[src/rtl/trb_pkg.sv]
// Shared definitions for the turbo decoder array (input scheduler and output mux).
//   NUM_TURBO_MAX : upper bound on the decoder count
//   TRB_PKT_WORDS : bus words per turbo packet (1024-bit block plus 4 tail bits)
//   trb_idx_t     : decoder index wide enough for NUM_TURBO_MAX decoders
//   sched_st_t    : input scheduler states
package trb_pkg;

    localparam int unsigned NUM_TURBO_MAX = 8;
    localparam int unsigned TRB_PKT_WORDS = 25;
    localparam int unsigned TRB_IDX_W     = $clog2(NUM_TURBO_MAX);

    typedef logic [TRB_IDX_W-1:0] trb_idx_t;

    typedef enum logic {
        ARB  = 1'b0,
        XFER = 1'b1
    } sched_st_t;

endpackage

[src/rtl/trb_ord_fifo.sv]
// Synchronous order FIFO holding decoder indices in packet arrival order.
// Ports:
//   clk, rst            : clock, synchronous active-high reset
//   push, push_data     : write request and data (dropped when full)
//   pop                 : read request (ignored when empty)
//   head                : entry at the head, forced to 0 while empty
//   full, empty         : occupancy flags
module trb_ord_fifo #(
    parameter int unsigned WIDTH = 1,
    parameter int unsigned DEPTH = 8
) (
    input  logic             clk,
    input  logic             rst,
    input  logic             push,
    input  logic [WIDTH-1:0] push_data,
    input  logic             pop,
    output logic [WIDTH-1:0] head,
    output logic             full,
    output logic             empty
);

    localparam int unsigned AW    = $clog2(DEPTH);
    localparam int unsigned PTR_W = AW + 1;

    logic [WIDTH-1:0] mem [DEPTH];
    logic [PTR_W-1:0] wr_ptr;
    logic [PTR_W-1:0] rd_ptr;
    logic             do_push;
    logic             do_pop;

    // Extra pointer bit distinguishes full from empty when the addresses match.
    assign empty   = (wr_ptr == rd_ptr);
    assign full    = (wr_ptr[AW] != rd_ptr[AW]) && (wr_ptr[AW-1:0] == rd_ptr[AW-1:0]);
    assign do_push = push & ~full;
    assign do_pop  = pop & ~empty;
    assign head    = empty ? '0 : mem[rd_ptr[AW-1:0]];

    // Pointer update
    always_ff @(posedge clk) begin
        if (rst) begin
            wr_ptr <= '0;
            rd_ptr <= '0;
        end else begin
            if (do_push) wr_ptr <= wr_ptr + PTR_W'(1);
            if (do_pop)  rd_ptr <= rd_ptr + PTR_W'(1);
        end
    end

    // Storage; contents are don't-care until written
    always_ff @(posedge clk) begin
        if (do_push) mem[wr_ptr[AW-1:0]] <= push_data;
    end

endmodule

[src/rtl/trb_in_sched.sv]
// Packet-level input scheduler for the multi-decoder turbo array.
// Steers whole packets of PKT_WORDS bus words to a ready decoder chosen
// round-robin, and records each granted decoder index in an order FIFO.
// Optional feature: define TRB_SCHED_TIMEOUT_EN to build a stall watchdog
// that aborts a packet after TIMEOUT stalled cycles and sets err_timeout.
// Ports:
//   clk_bus, rst  : bus clock, synchronous active-high reset
//   bus_en        : upstream word valid (accepted when bus_en & bus_ready)
//   bus_ready     : scheduler can take a word (combinational, XFER only)
//   dec_ready     : per-decoder ready from the bus2st front ends
//   dec_en        : per-decoder word strobe, one cycle after acceptance
//   ord_idx       : decoder index at the head of the order FIFO
//   ord_valid     : order FIFO not empty
//   ord_ready     : pop request from the output mux
//   busy          : packet in flight
//   err_timeout   : sticky stall error
module trb_in_sched
    import trb_pkg::*;
#(
    parameter int unsigned NUM_TURBO = 2,
    parameter int unsigned PKT_WORDS = TRB_PKT_WORDS,
    parameter int unsigned ORD_DEPTH = 8,
    parameter int unsigned TIMEOUT   = 1024
) (
    input  logic                         clk_bus,
    input  logic                         rst,
    input  logic                         bus_en,
    output logic                         bus_ready,
    input  logic [NUM_TURBO-1:0]         dec_ready,
    output logic [NUM_TURBO-1:0]         dec_en,
    output logic [$clog2(NUM_TURBO)-1:0] ord_idx,
    output logic                         ord_valid,
    input  logic                         ord_ready,
    output logic                         busy,
    output logic                         err_timeout
);

    localparam int unsigned IDX_W = $clog2(NUM_TURBO);
    localparam int unsigned CNT_W = $clog2(PKT_WORDS);

    sched_st_t        state;
    logic [IDX_W-1:0] sel;
    logic [IDX_W-1:0] last;
    logic [CNT_W-1:0] wcnt;

    logic [IDX_W-1:0] cand;
    logic             cand_found;
    logic             grant;
    logic             acc;
    logic             stall_abort;
    logic             fifo_full;
    logic             fifo_empty;

    // Round-robin search starting just after the last granted decoder
    always_comb begin : arb_search
        int unsigned j;
        cand       = '0;
        cand_found = 1'b0;
        j          = 0;
        for (int unsigned k = 1; k <= NUM_TURBO; k++) begin
            j = 32'(last) + k;
            if (j >= NUM_TURBO) j = j - NUM_TURBO;
            if (!cand_found && dec_ready[IDX_W'(j)]) begin
                cand_found = 1'b1;
                cand       = IDX_W'(j);
            end
        end
    end

    // Full flag is the pre-pop value, so a same-cycle pop defers the grant by one cycle
    assign grant     = (state == ARB) & cand_found & ~fifo_full;
    assign bus_ready = (state == XFER) & dec_ready[sel];
    assign acc       = bus_en & bus_ready;
    assign busy      = (state == XFER);
    assign ord_valid = ~fifo_empty;

    // Scheduler FSM and registered decoder strobes
    always_ff @(posedge clk_bus) begin
        if (rst) begin
            state  <= ARB;
            sel    <= '0;
            last   <= IDX_W'(NUM_TURBO - 1);
            wcnt   <= '0;
            dec_en <= '0;
        end else begin
            for (int unsigned i = 0; i < NUM_TURBO; i++) begin
                dec_en[i] <= acc & (sel == IDX_W'(i));
            end
            case (state)
                ARB: begin
                    if (grant) begin
                        sel   <= cand;
                        last  <= cand;
                        wcnt  <= '0;
                        state <= XFER;
                    end
                end
                XFER: begin
                    if (acc) begin
                        if (wcnt == CNT_W'(PKT_WORDS - 1)) state <= ARB;
                        else                               wcnt  <= wcnt + CNT_W'(1);
                    end else if (stall_abort) begin
                        state <= ARB;
                    end
                end
                default: state <= ARB;
            endcase
        end
    end

`ifdef TRB_SCHED_TIMEOUT_EN
    localparam int unsigned STALL_W = $clog2(TIMEOUT);

    logic [STALL_W-1:0] stall_cnt;
    logic               err_q;

    assign stall_abort = (state == XFER) & ~acc & (stall_cnt == STALL_W'(TIMEOUT - 1));
    assign err_timeout = err_q;

    // Stall watchdog: counts consecutive XFER cycles without an accepted word
    always_ff @(posedge clk_bus) begin
        if (rst) begin
            stall_cnt <= '0;
            err_q     <= 1'b0;
        end else if ((state != XFER) || acc) begin
            stall_cnt <= '0;
        end else if (stall_abort) begin
            stall_cnt <= '0;
            err_q     <= 1'b1;
        end else begin
            stall_cnt <= stall_cnt + STALL_W'(1);
        end
    end
`else
    assign stall_abort = 1'b0;
    assign err_timeout = 1'b0;
`endif

    trb_ord_fifo #(
        .WIDTH (IDX_W),
        .DEPTH (ORD_DEPTH)
    ) u_ord_fifo (
        .clk       (clk_bus),
        .rst       (rst),
        .push      (grant),
        .push_data (cand),
        .pop       (ord_ready),
        .head      (ord_idx),
        .full      (fifo_full),
        .empty     (fifo_empty)
    );

endmodule
[config.mk]
export PLATFORM = asap7
export DESIGN_NAME = trb_in_sched
export DESIGN_NICKNAME = d
export VERILOG_FILES = /design/src/rtl/trb_pkg.sv /design/src/rtl/trb_ord_fifo.sv /design/src/rtl/trb_in_sched.sv
export SDC_FILE = /design/constraint.sdc
export NUM_CORES = 1
export LEC_CHECK = 0
export BUFFER_PORTS_ARGS = -buffer_cell BUFx2_ASAP7_75t_R
export CAP_MARGIN = 30
export CORE_UTILIZATION = 45
export CORNER = WC
export CTS_BUF_LIST = BUFx16f_ASAP7_75t_R
export DETAILED_ROUTE_END_ITERATION = 12
export HOLD_SLACK_MARGIN = 15.0
export PLACE_DENSITY = 0.74
export SKIP_CTS_REPAIR_TIMING = 1
export SLEW_MARGIN = 20
export SYNTH_ARGS = -nofsm -noshare
export SYNTH_HDL_FRONTEND = slang
export SYNTH_SLANG_ARGS = --single-unit
[constraint.sdc]
# times in ps, capacitances in fF
create_clock -name clk_bus -period 500 [get_ports clk_bus]
set_input_delay 25 -clock clk_bus [delete_from_list [all_inputs] [get_ports clk_bus]]
set_output_delay 25 -clock clk_bus [all_outputs]
set_load 3 [all_outputs]
======== Yosys cells after proc, flatten, opt, wreduce, memory -nomap -nowiden ========
Memories as Yosys holds them, arrays and structs flattened. A register that Yosys moved wholly into a read port is not among the register bits.
Cells that the tools add are included.
cells by class
  $add $sub $neg .......................... 7
  $lt $le $gt $ge ......................... 5
  equality and inequality tests ........... 7
  multiplexer cells ....................... 25
  bitwise gates (word level) .............. 12
  reduce and logical (&&, ||, !) cells .... 5
operators by type and width
  kind                                                                count
  2-to-1 mux 1 bit                                                    18
  2-to-1 mux 5 bit                                                    3
  case mux 5 bit (2 select lines)                                     1
  adder 4 x 1 -> 4 bit (second input constant)                        2
  AND 1 bit                                                           8
  < comparator 1 x 2 -> 1 bit (second input constant)                 3
  2-to-1 mux 3 bit                                                    2
  adder 5 x 1 -> 5 bit (second input constant)                        1
  == test 5 bit (second input constant)                               1
  == test 4 bit                                                       1
  inequality test 2 x 1 -> 1 bit (second input constant)              2
  NOT 1 bit                                                           4
  adder 1 x 2 -> 3 bit (second input constant)                        1
  == test 3 bit                                                       1
  greater-or-equal comparator 3 x 2 -> 1 bit (second input constant)  1
  AND reduction 3 bit                                                 1
  adder 1 x 1 -> 2 bit (second input constant)                        1
  greater-or-equal comparator 2 bit (second input constant)           1
  logical AND 1 bit                                                   2
  inequality test 2 bit (second input constant)                       1
  case mux 1 bit (2 select lines)                                     1
  AND reduction 2 bit                                                 1
  subtractor 1 bit (second input constant)                            2
  zero test 1 bit                                                     1
  inequality test 1 bit                                               1
storage, ports and cells
  flip-flop bits (word level) ............. 18
  RAM bits ................................ 8
  input bits .............................. 6
  output and inout bits ................... 7
  word-level logic and storage cells ...... 69
  memories kept ........................... 1
memory list
  memory          words  width  read ports  clocked after memory_dff  wr ports  RTL line            source
  u_ord_fifo.mem  8      1      1           1                         1         trb_ord_fifo.sv:25  logic [WIDTH-1:0] mem [DEPTH];

======== Longest topological paths before layout ========
Gate-level depths: netlist (run 1).
  word-level depth ........................ 14
  depth in mapped cells ................... 7
  gate-level depth less buffers ........... 5

======== Cells and area by module ========
From an unflattened synthesis (run 1), not the netlist that was laid out.
unflattened totals
  cells, all modules ...................... 198
  area total of the unflattened synthesis .. 24.130 um^2
by module, submodules not included
  module        times used  cells each  area an instance (um^2)  sequential area each (um^2)
  trb_ord_fifo  1           119         14.944                   5.540
  trb_in_sched  1           79          9.185                    2.916

======== Least setup slack after synthesis (run 1) ========
No wires, ideal clock.
  path kind ............................... flip-flop to flip-flop
  start ................................... register u_ord_fifo.rd_ptr[1]
  end ..................................... memory u_ord_fifo.mem[2]
  library setup time ...................... 30.0 ps
  arrival ................................. 353.0 ps
  setup slack ............................. 117.0 ps
  stages on the path, launching flop included .. 7
  path buffers ............................ 1
  period minus slack after synthesis ...... 383.0 ps
  cell sequence ........................... DFFHQNx1 XNOR2x2 AND4x2 OR2x6 BUFx3 OR4x1 AOI21x1
on the way
  cells in the longest elaborated chain, start to end .. 7
RTL lines
  element                                   RTL line                                source
  start, declared                           trb_ord_fifo.sv:27                      logic [PTR_W-1:0] rd_ptr;
  start signal, assigned                    trb_ord_fifo.sv:45                      if (do_pop) rd_ptr <= rd_ptr + PTR_W'(1);
  == test 3 bit *                           trb_ord_fifo.sv:33                      assign full = (wr_ptr[AW] != rd_ptr[AW]) && (wr_ptr[AW-1:0] == rd_ptr[AW-1:0]);
  logical AND 1 bit *                       trb_ord_fifo.sv:33
  NOT 1 bit *                               trb_ord_fifo.sv:34, trb_in_sched.sv:71
  AND 1 bit                                 trb_in_sched.sv:71                      assign grant = (state == ARB) & cand_found & ~fifo_full;
  AND 1 bit *                               trb_ord_fifo.sv:34                      assign do_push = push & ~full;
  2-to-1 mux 1 bit *                        trb_ord_fifo.sv:51                      if (do_push) mem[wr_ptr[AW-1:0]] <= push_data;
  2-to-1 mux 1 bit (implied by the code) *  trb_ord_fifo.sv:51
  end, declared                             trb_ord_fifo.sv:25
Mark *: on every way between the ends. The rest lies on a longest branch, timed or not.

======== Worst setup path after layout (run 1) ========
  start ................................... register wcnt[1]
  end ..................................... register wcnt[1]
on the way
  cells in the longest elaborated chain, start to end .. 4
  elaborated cells on any way between the ends .. 7
RTL lines
  element                          RTL line             source
  start, declared                  trb_in_sched.sv:44   logic [CNT_W-1:0] wcnt;
  start signal, assigned           trb_in_sched.sv:101  else wcnt <= wcnt + CNT_W'(1);
  adder 5 x 1 -> 5 bit             trb_in_sched.sv:101
  2-to-1 mux 5 bit                 trb_in_sched.sv:100  if (wcnt == CNT_W'(PKT_WORDS - 1)) state <= ARB;
  2-to-1 mux 5 bit                 trb_in_sched.sv:99   if (acc) begin
  case mux 5 bit (2 select lines)  trb_in_sched.sv:89   case (state)
Parallel ways exist; a longest one is shown, timed or not. The select of a mux whose other input is x is not followed.
A chain may end at the register's enable or synchronous reset.

==> results of run 1 <==
-- routing by layer --
layer,track usage,share of wire,vias to the layer above
M1,-,-,628
M2,0.110,0.40,820
M3,0.105,0.52,51
M4,0.0181,0.047,14
M5,0.0154,0.023,0
M6,0,0,0
M7,0,0,-
-- power groups by stage --
stage	Combinational (uW)	Sequential, uW	Clock [uW]
6_report	40.5	74.5	77.2
5_1_grt	42.6	75.0	79.6
4_1_cts	40.7	74.6	77.7
3_5_place_dp	40.6	75.8	0
3_3_place_gp	40.2	75.8	0
2_1_floorplan	39.2	73.5	0
-- path summary, 6_finish.rpt --
kind | to | cells after the start
min | busy | 2
max | wcnt[1] | 4
max reg2reg | wcnt[1] | 4
min reg2reg | u_ord_fifo.mem[4] | 1
-- area by class of cell --
class                      instances  area, um2  share of cell area
clock buffer                       5       1.60              0.0617
clock inverter                     2      0.102             0.00392
inverter                          25       1.11              0.0426
multi-input combinational        110       12.1               0.465
sequential                        29       8.46               0.325
tap                               52       1.52              0.0583
tie                                1     0.0437             0.00168
timing repair buffer              15       1.09              0.0420
-- per-stage QoR --
step	utilization	hold WS, ps
6_report	0.520	18.8
5_1_grt	0.520	20.0
4_1_cts	0.518	5.92
3_5_place_dp	0.484	63.5
3_3_place_gp	0.484	63.5
2_1_floorplan	-	29.2
-- cell families after synthesis --
group	after synthesis
simple gates	68
xor+xnor	11
flops	29
buf+inv	42
compound gates	31
other cells	1
-- worst reg2reg max path: cells and delay by family, from the launching register on --
| family | cells | stage delay (ps) |
|---|---|---|
| DFF | 1 | 109 |
| and+or+nand+nor | 4 | 272 |
-- placed cells by master, fill, tap and decap left out --
cell type | netlist | final
OR3x1 | 7 | 7
BUFx2 | 10 | 15
XOR2x2 | 5 | 5
BUFx16f | 0 | 5
XNOR2x2 | 6 | 6
OR4x2 | 2 | 2
NAND2x1 | 9 | 9
AO221x1 | 1 | 1
AND2x2 | 6 | 6
NAND3x1 | 2 | 2
DFFHQNx1 | 29 | 29
TIELOx1 | 1 | 1
INVx2 | 1 | 2
AND3x1 | 6 | 6
OA21x2 | 7 | 7
OR4x1 | 7 | 7
OR2x6 | 1 | 1
OR5x1 | 2 | 2
INVx1 | 24 | 25
AOI21x1 | 6 | 6
OR5x2 | 1 | 1
OAI21x1 | 3 | 3
OR2x2 | 1 | 1
NOR3x1 | 2 | 2
AND4x2 | 3 | 3
NOR2x1 | 8 | 8
AND4x1 | 7 | 7
AO21x1 | 6 | 6
OA211x2 | 6 | 6
AOI211x1 | 1 | 1
AND5x1 | 4 | 4
AO32x1 | 1 | 1
==> metrics.csv, run 1 <==
stage;metric;value;unit
routing;WL M2;138;um
synthesis;post-synthesis simple-gate area fraction;0.295;
critical_path;Reg2Reg Setup Slack;98;ps
synthesis;ys async rst share;0;
cts;Clock Tree Root;BUFx16f;
synthesis;Post-Syn Area;23.4;um2
timing;final hold violation count;0;
critical_path;cells along the critical path;AND5x1, OR4x1, OR4x2, NAND3x1;
synthesis;post-synthesis compound-gate area fraction;0.147;
routing;DRT antenna net count;0;
synthesis;count leader, synth;DFFHQNx1;
routing;drt total wl;343;um
critical_path;critical path fanouts, max;9;
cells_and_area;NumNets Final;193;
global_routing;gr usage total;0.0513;
critical_path;worst path required time;532;ps
critical_path;worst r2r src;wcnt[1];
placement;GPL Wtd Cong;0.513;
critical_path;crit path buf inv count;0;
synthesis;post-synthesis xor/xnor area fraction;0.0755;
floorplanning;die width;9.20;um
cells_and_area;fin area;26.0;um2
routing;Detail Route M4 WL;16;um
synthesis;Commonest cells post-synth;29 x DFFHQNx1, 24 x INVx1, 10 x BUFx2, 9 x NAND2x1, 8 x NOR2x1;
timing;Final Cycle Share;0.804;
critical_path;Worst Setup SP;wcnt[1];
pwr;Sw Ratio;0.255;
critical_path;Worst Path Arrival;434;ps
routing;drt pass-1 iters;3;
critical_path;slowest stage cell on the critical path;DFFHQNx1;
routing;Vias;1513;
cells_and_area;ant diodes;0;
synthesis;largest cells by area after synthesis;DFFHQNx1 36%, INVx1 4.5%, XNOR2x2 4.1%;
routing;drt drc;0;
cells_and_area;Synth-to-Final Area Change;11.4;%
critical_path;WS Path Type;reg2reg;
pwr;Internal;143;uW
routing;M3 WL;178;um
timing;Achievable Freq;2490;MHz
timing;Final Critical Period;402;ps
routing;vias per cell;6.33;
cts;clk buf depth;2;
synthesis;Mapped Avg Cell Area;0.128;um2
floorplanning;# IOs;13;
cts;Clock Pin Slew Worst Setup and Hold Paths;13;ps
cells_and_area;post-route insts no fill;239;
synthesis;area share of the largest cell type after synthesis;0.362;
min_path;HP Class;in2reg;
synthesis;register area share after synthesis;0.362;
pwr;Final Power;192;uW
timing;clk_skew;2.86;ps
floorplanning;Die Footprint;84.7;um2
floorplanning;starting density of the core;0.467;
pwr;sequential share of power;0.388;
cts;Max H-tree Level;2;
cts;CTS tree;built;
pwr;leakage;0.313;uW
timing;final setup violation count;0;
placement;DP Cell Count;231;
synthesis;Netlist cell types;34;
floorplanning;core area;50.0;um2
global_routing;largest net degree at the start of global routing;17;
routing;Detailed Route Iter0 Violations;22;
synthesis;YS warnings;1;
synthesis;cells after synthesis;182;
global_routing;vias in the first global route;1395;
floorplanning;number of placement rows;26;
global_routing;first-pass GRT wire length;575;um
timing;RSZ-0062 raised after global routing;false;
timing;final worst setup slack;98.2;ps
cts;TritonCTS sink count;29;
timing;pins over their slew limit;0;
cells_and_area;fill count;242;
synthesis;FF+latch count, synth;29;
synthesis;adder-cell share of the synthesized area;0;
cells_and_area;proportion of layout cells with a drive suffix above 1;0.321;
critical_path;crit start category;flop;
min_path;HP Start;rst;
synthesis;Synth Net Count;188;
floorplanning;Chip Height;9.20;um
synthesis;largest family of logic cells by synthesized area;simple AND/OR/NAND/NOR gates;
timing;Slew headroom;0.484;
placement;IO buf count;11;
pwr;P_sw;49.1;uW
pwr;Clock Power Share;0.402;
run;max_cap viols;0;
timing;Worst Tran Pin Value;165;ps
critical_path;crit-path max cell delay;109;ps
routing;Routed WL per cell;1.44;um
critical_path;Setup crit end kind;flop;
pwr;maximum VDD drop;2.59;mV
pwr;Pwr per Cell Area;7390;nW/um2
status;status;completed;
timing;setup TNS;0;ps
placement;worst slack, placed;98.1;ps
critical_path;Crit path max-delay family;simple AND/OR/NAND/NOR gates;
synthesis;prevailing post-synth register cell;DFFHQNx1;
synthesis;Yosys top cell by area;DFFHQNx1;
placement;Area after DPL;24.2;um2
pwr;Gate power share;0.211;
placement;hpwl dp;254;um
global_routing;total congestion overflow;0;
cts;clock latency on the worst-skew pair;54;ps
cts;TritonCTS buffer count;5;
(Power assumes the default switching activity.)
==> run 2: changes to the inputs <==
--- a/config.mk
+++ b/config.mk
@@ -5,6 +5,7 @@
 export SDC_FILE = /design/constraint.sdc
 export NUM_CORES = 1
 export LEC_CHECK = 0
+export ABC_AREA = 1
 export BUFFER_PORTS_ARGS = -buffer_cell BUFx2_ASAP7_75t_R
 export CAP_MARGIN = 30
 export CORE_UTILIZATION = 45
@@ -12,7 +13,7 @@
 export CTS_BUF_LIST = BUFx16f_ASAP7_75t_R
 export DETAILED_ROUTE_END_ITERATION = 12
 export HOLD_SLACK_MARGIN = 15.0
-export PLACE_DENSITY = 0.74
+export PLACE_DENSITY = 0.77
 export SKIP_CTS_REPAIR_TIMING = 1
 export SLEW_MARGIN = 20
 export SYNTH_ARGS = -nofsm -noshare
==> constraint.sdc (replaced) <==
# times in ps, capacitances in fF
create_clock -name clk_bus -period 350 [get_ports clk_bus]
set_input_delay 17.5 -clock clk_bus [delete_from_list [all_inputs] [get_ports clk_bus]]
set_output_delay 17.5 -clock clk_bus [all_outputs]
set_load 3 [all_outputs]
==> run 2 against run 1 <==
Against the previous run:
- the run now ends with negative setup slack unresolved
- final cell count rose by 28%
- design area is 21% higher
- synthesized cell count is 16% higher
==> metrics.csv, run 2 <==
stage;metric;value;unit
routing;vias per cell;5.57;
synthesis;FF+latch count, synth;29;
synthesis;Post-Syn Area;25.8;um2
routing;M3 WL;190;um
status;status;finished, violations left;
cts;TritonCTS sink count;29;
routing;Routed WL per cell;1.29;um
routing;Detail Route M4 WL;23;um
cts;CTS tree;built;
critical_path;Setup crit end kind;output port;
cells_and_area;footprint of the multi-input gates;14.4;um2
critical_path;cells along the critical path;XNOR2x2, NAND3x1, BUFx3, NOR2x2, BUFx3, AOI21x1, BUFx3;
placement;worst slack, placed;-17.7;ps
synthesis;Commonest cells post-synth;34 x INVx1, 29 x DFFHQNx1, 20 x AO21x1, 20 x NAND2x1;
placement;hpwl dp;301;um
synthesis;area share of the largest cell type after synthesis;0.328;
critical_path;Worst Path Arrival;359;ps
synthesis;largest cells by area after synthesis;DFFHQNx1 33%, AO21x1 6.8%, NAND2x1 6.8%;
routing;drt pass-1 iters;2;
routing;DRT antenna net count;0;
synthesis;cells after synthesis;211;
critical_path;slowest stage cell on the critical path;DFFHQNx1;
critical_path;WS Path Type;reg2out;
timing;pins over their slew limit;0;
cells_and_area;most frequent cells in the layout;35 x INVx1, 29 x DFFHQNx1, 29 x BUFx2;
timing;final setup violation count;23;
timing;Final Cycle Share;1.07;
cts;Clock Pin Slew Worst Setup and Hold Paths;13;ps
timing;setup TNS;-221;ps
floorplanning;Chip Height;9.57;um
timing;Slew headroom;0.577;
routing;drt drc;0;
routing;Top Layer Used;M5;
synthesis;prevailing post-synth register cell;DFFHQNx1;
timing;Hold WS;12.6;ps
cts;TritonCTS buffer count;5;
synthesis;YS warnings;1;
timing;Worst Tran Pin Value;135;ps
floorplanning;Die Footprint;91.5;um2
global_routing;gr usage total;0.0588;
cts;clk buf depth;2;
run;max_cap viols;0;
timing;Achievable Freq;2660;MHz
routing;WL M2;162;um
routing;Detailed Route Iter0 Violations;7;
cts;Clock Tree Root;BUFx16f;
floorplanning;number of placement rows;27;
cells_and_area;Synth-to-Final Area Change;22.4;%
critical_path;crit-path max cell delay;80;ps
synthesis;Mapped Avg Cell Area;0.122;um2
critical_path;crit start category;flop;
placement;IO buf count;11;
timing;RSZ-0062 raised after global routing;true;
cells_and_area;ant diodes;0;
min_path;HP Class;in2reg;
routing;drt total wl;392;um
status;violated checks;negative setup slack;
cells_and_area;fill count;280;
timing;clk_skew;2.56;ps
global_routing;total congestion overflow;0;
synthesis;Netlist cell types;26;
cts;Max H-tree Level;2;
synthesis;Synth Net Count;217;
global_routing;first-pass GRT wire length;664;um
timing;final worst setup slack;-26.0;ps
cells_and_area;NumNets Final;256;
cells_and_area;proportion of layout cells with a drive suffix above 1;0.351;
cells_and_area;commonest non-fill, non-tap cell in the layout;INVx1;
global_routing;largest net degree at the start of global routing;15;
cells_and_area;FF/Latch Area;8.46;um2
floorplanning;starting density of the core;0.471;
synthesis;count leader, synth;INVx1;
global_routing;vias in the first global route;1573;
pwr;maximum VDD drop;3.11;mV
floorplanning;die width;9.57;um
critical_path;crit path buf inv count;3;
timing;Final Critical Period;376;ps
synthesis;ys async rst share;0;
pwr;leakage;0.398;uW
cts;clock latency on the worst-skew pair;54;ps
critical_path;Crit path max-delay family;buffers and inverters;
critical_path;cell mode on critical path;BUFx3;
routing;Vias;1698;
timing;final hold violation count;0;
placement;GPL Wtd Cong;0.535;
synthesis;Yosys top cell by area;DFFHQNx1;
synthesis;register area share after synthesis;0.328;
critical_path;critical path fanouts, max;2;
floorplanning;core area;54.7;um2
pwr;Pwr per Cell Area;9450;nW/um2
floorplanning;# IOs;13;
critical_path;worst path required time;333;ps
cells_and_area;final core utilization;0.576;
==> run 2: area by class of cell <==
class                   count  share of cell area
multi-input cells         132               0.456
flip-flops and latches     29               0.268
repair buffers             40               0.107
inverters                  40              0.0597
clock buffers               5              0.0509
well taps                  54              0.0500
clock inverters             3             0.00509
repair inverters            1             0.00185
tie cells                   1             0.00139
==> run 2: path summary, 6_finish.rpt <==
kind                         from              endpoint  slack, ps  cells past startpoint
max reg2reg  u_ord_fifo.wr_ptr[2]     u_ord_fifo.mem[7]        -22                      6
max          u_ord_fifo.wr_ptr[2]               ord_idx        -26                      7
min reg2reg     u_ord_fifo.mem[5]     u_ord_fifo.mem[5]         96                      3
min                     ord_ready  u_ord_fifo.rd_ptr[3]         13                      3
==> run 2: through the flow <==
step	cell area (um2)	cells	total power, uW
after global placement	28.8	293	178
after detailed placement	28.8	293	178
after CTS	30.6	301	290
after global routing	31.5	305	306
after floorplan	25.9	211	167
final	31.5	305	298
==> run 2: worst min-delay path, stage by stage <==
cell	delay [ps]
BUFx2	23
AO21x1	29
AOI21x1	14
==> run 2: power breakdown <==
| part | switching [uW] | internal [uW] | total (uW) | leakage [uW] |
|---|---|---|---|---|
| registers | 6.39 | 94.6 | 101 | 0.0801 |
| logic | 44.2 | 40.1 | 84.5 | 0.281 |
| clock network | 34.1 | 78.3 | 112 | 0.0371 |
| total | 84.7 | 213 | 298 | 0.398 |
==> run 2: per-layer routing <==
metal / vias up / track usage
M5: 0 / 0.0274
M6: 0 / 0
M3: 66 / 0.109
M2: 885 / 0.132
M1: 732 / -
M7: - / 0
M4: 15 / 0.0184
==> run 2: kinds of logic after synthesis <==
group / count (synthesis) / synth area share
and+or+nand+nor: 64 / 0.243
DFF: 29 / 0.328
other: 1 / 0.00170
AOI/OAI and AO/OA: 58 / 0.235
xor gates and xnor gates: 10 / 0.0634
buffers and inverters: 49 / 0.128
==> run 3: changes to the inputs <==
--- a/config.mk
+++ b/config.mk
@@ -13,7 +13,7 @@
 export CTS_BUF_LIST = BUFx16f_ASAP7_75t_R
 export DETAILED_ROUTE_END_ITERATION = 12
 export HOLD_SLACK_MARGIN = 15.0
-export PLACE_DENSITY = 0.77
+export PLACE_DENSITY = 0.74
 export SKIP_CTS_REPAIR_TIMING = 1
 export SLEW_MARGIN = 20
 export SYNTH_ARGS = -nofsm -noshare
==> constraint.sdc (replaced) <==
# times in ps, capacitances in fF
create_clock -name clk_bus -period 398 [get_ports clk_bus]
set_input_delay 19.9 -clock clk_bus [delete_from_list [all_inputs] [get_ports clk_bus]]
set_output_delay 19.9 -clock clk_bus [all_outputs]
set_load 3 [all_outputs]
==> run 3 against run 2 <==
Against the previous run:
- the run now ends clean
- sequential power fell by 12%
- setup slack better by 51 ps
- critical path type unchanged
- flip-flop and latch count unchanged
==> metrics.csv, run 3 (same netlist as run 2, synthesis figures left out) <==
stage;metric;value;unit
pwr;P_sw;69.2;uW
critical_path;cells along the critical path;INVx1, AO21x1, AO21x1, AO21x1, AOI21x1, BUFx2;
placement;Area after DPL;27.5;um2
global_routing;total congestion overflow;0;
timing;final worst setup slack;24.7;ps
pwr;Pwr per Cell Area;8400;nW/um2
routing;drt total wl;361;um
placement;hpwl dp;290;um
cts;CTS tree;built;
timing;final setup violation count;0;
min_path;HP Start;ord_ready;
placement;IO buf count;11;
timing;RSZ-0062 raised after global routing;false;
routing;Top Layer Used;M5;
cells_and_area;ant diodes;0;
placement;GPL Wtd Cong;0.529;
pwr;sequential share of power;0.362;
min_path;hold-critical path endpoint;u_ord_fifo.rd_ptr[3];
global_routing;gr usage total;0.0560;
floorplanning;Die Footprint;91.5;um2
critical_path;worst r2r src;u_ord_fifo.rd_ptr[2];
floorplanning;# IOs;13;
cts;TritonCTS sink count;29;
routing;M3 WL;172;um
cts;Clock Pin Slew Worst Setup and Hold Paths;13;ps
status;status;completed;
critical_path;R2R Path End;u_ord_fifo.mem[7];
critical_path;Worst Path Arrival;353;ps
timing;Slew headroom;0.612;
routing;Detail Route M4 WL;19;um
routing;WL M2;153;um
cts;TritonCTS buffer count;5;
routing;Detailed Route Iter0 Violations;16;
global_routing;largest net degree at the start of global routing;16;
critical_path;cell mode on critical path;AO21x1;
critical_path;crit path buf inv count;2;
floorplanning;core area;54.7;um2
timing;Final Cycle Share;0.938;
cells_and_area;most frequent cells in the layout;35 x INVx1, 29 x DFFHQNx1, 21 x BUFx2;
global_routing;first-pass GRT wire length;617;um
timing;pins over their slew limit;0;
routing;Vias;1544;
cts;Clock Tree Root;BUFx16f;
cells_and_area;fill count;298;
timing;Final Critical Period;373;ps
cts;clk buf depth;2;
floorplanning;number of placement rows;27;
pwr;Sw Ratio;0.282;
critical_path;Reg2Reg Setup Slack;28;ps
pwr;maximum VDD drop;2.20;mV
pwr;Clock Power Share;0.395;
cells_and_area;commonest non-fill, non-tap cell in the layout;INVx1;
cts;Max H-tree Level;2;
cts;clock latency on the worst-skew pair;54;ps
floorplanning;starting density of the core;0.471;
cells_and_area;fin area;29.2;um2
cells_and_area;NumNets Final;236;
min_path;HP Class;in2reg;
floorplanning;Chip Height;9.57;um
cells_and_area;Synth-to-Final Area Change;13.4;%
global_routing;vias in the first global route;1497;
floorplanning;die width;9.57;um
placement;worst slack, placed;22.5;ps
run;max_cap viols;0;
critical_path;cells on worst reg2reg path;6;
critical_path;Crit path max-delay family;compound AO/OA/AOI/OAI gates;
timing;Worst Tran Pin Value;124;ps
routing;vias per cell;5.44;
routing;Routed WL per cell;1.27;um
critical_path;Setup crit end kind;output port;
critical_path;WS Path Type;reg2out;
min_path;worst hold stages;3;
timing;Achievable Freq;2680;MHz
pwr;Gate power share;0.242;
pwr;leakage;0.352;uW
routing;drt pass-1 iters;2;
critical_path;slowest stage cell on the critical path;DFFHQNx1;
timing;clk_skew;2.67;ps
pwr;Internal;176;uW
routing;DRT antenna net count;0;
critical_path;crit start category;flop;
cells_and_area;proportion of layout cells with a drive suffix above 1;0.274;
critical_path;critical path fanouts, max;5;
timing;final hold violation count;0;
critical_path;worst path required time;378;ps
routing;drt drc;0;
critical_path;crit-path max cell delay;97;ps
## run 3: worst reg2reg max path: stages (launching register included)
cell      delay, ps
DFFHQNx1         82
XNOR2x2          66
NAND3x1          33
OAI21x1          48
BUFx2            56
OR3x1            47
NAND2x1          17
## run 3: final cells by class
cell class              count  area, um2  share of cell area
flip-flops and latches     29       8.46               0.289
repair buffers             21       1.53              0.0524
multi-input cells         132       14.0               0.480
clock buffers               5       1.60              0.0549
inverters                  40       1.88              0.0644
clock inverters             2      0.102             0.00349
tie cells                   1     0.0437             0.00150
well taps                  54       1.57              0.0539
## run 3: how the worst max path moves through the flow
| stage | to | slack [ps] | cells past startpoint |
|---|---|---|---|
| CTS | u_ord_fifo.mem[7] | 26 | 6 |
| detailed placement | u_ord_fifo.mem[7] | 22 | 6 |
| global placement | u_ord_fifo.mem[7] | 24 | 6 |
| finish | ord_idx | 25 | 6 |
| floorplan | u_ord_fifo.wr_ptr[0] | -7 | 6 |
| global route | ord_idx | 15 | 6 |
## run 3: power groups by stage
stage	Sequential [uW]	Combinational (uW)	Clock, uW
floorplan	89.2	56.6	0
global placement	90.5	59.4	0
detailed placement	90.5	59.7	0
CTS	89.0	59.8	97.9
global route	89.4	62.8	101
finish	89.0	59.5	97.0
## run 3: per-stage QoR
stage	total power, uW	hold WS, ps	utilization	cells	TNS, ps
3_3_place_gp	150	73.7	0.503	277	0
4_1_cts	247	15.8	0.534	284	0
5_1_grt	253	17.0	0.534	284	0
3_5_place_dp	150	75.3	0.503	277	0
2_1_floorplan	146	36.2	-	211	-34.5
6_report	245	16.9	0.534	284	0
## run 3: layer usage
metal | track usage | up-vias
M1 | - | 692
M2 | 0.115 | 800
M3 | 0.108 | 41
M4 | 0.0179 | 11
M5 | 0.0317 | 0
M6 | 0 | 0
M7 | 0 | -
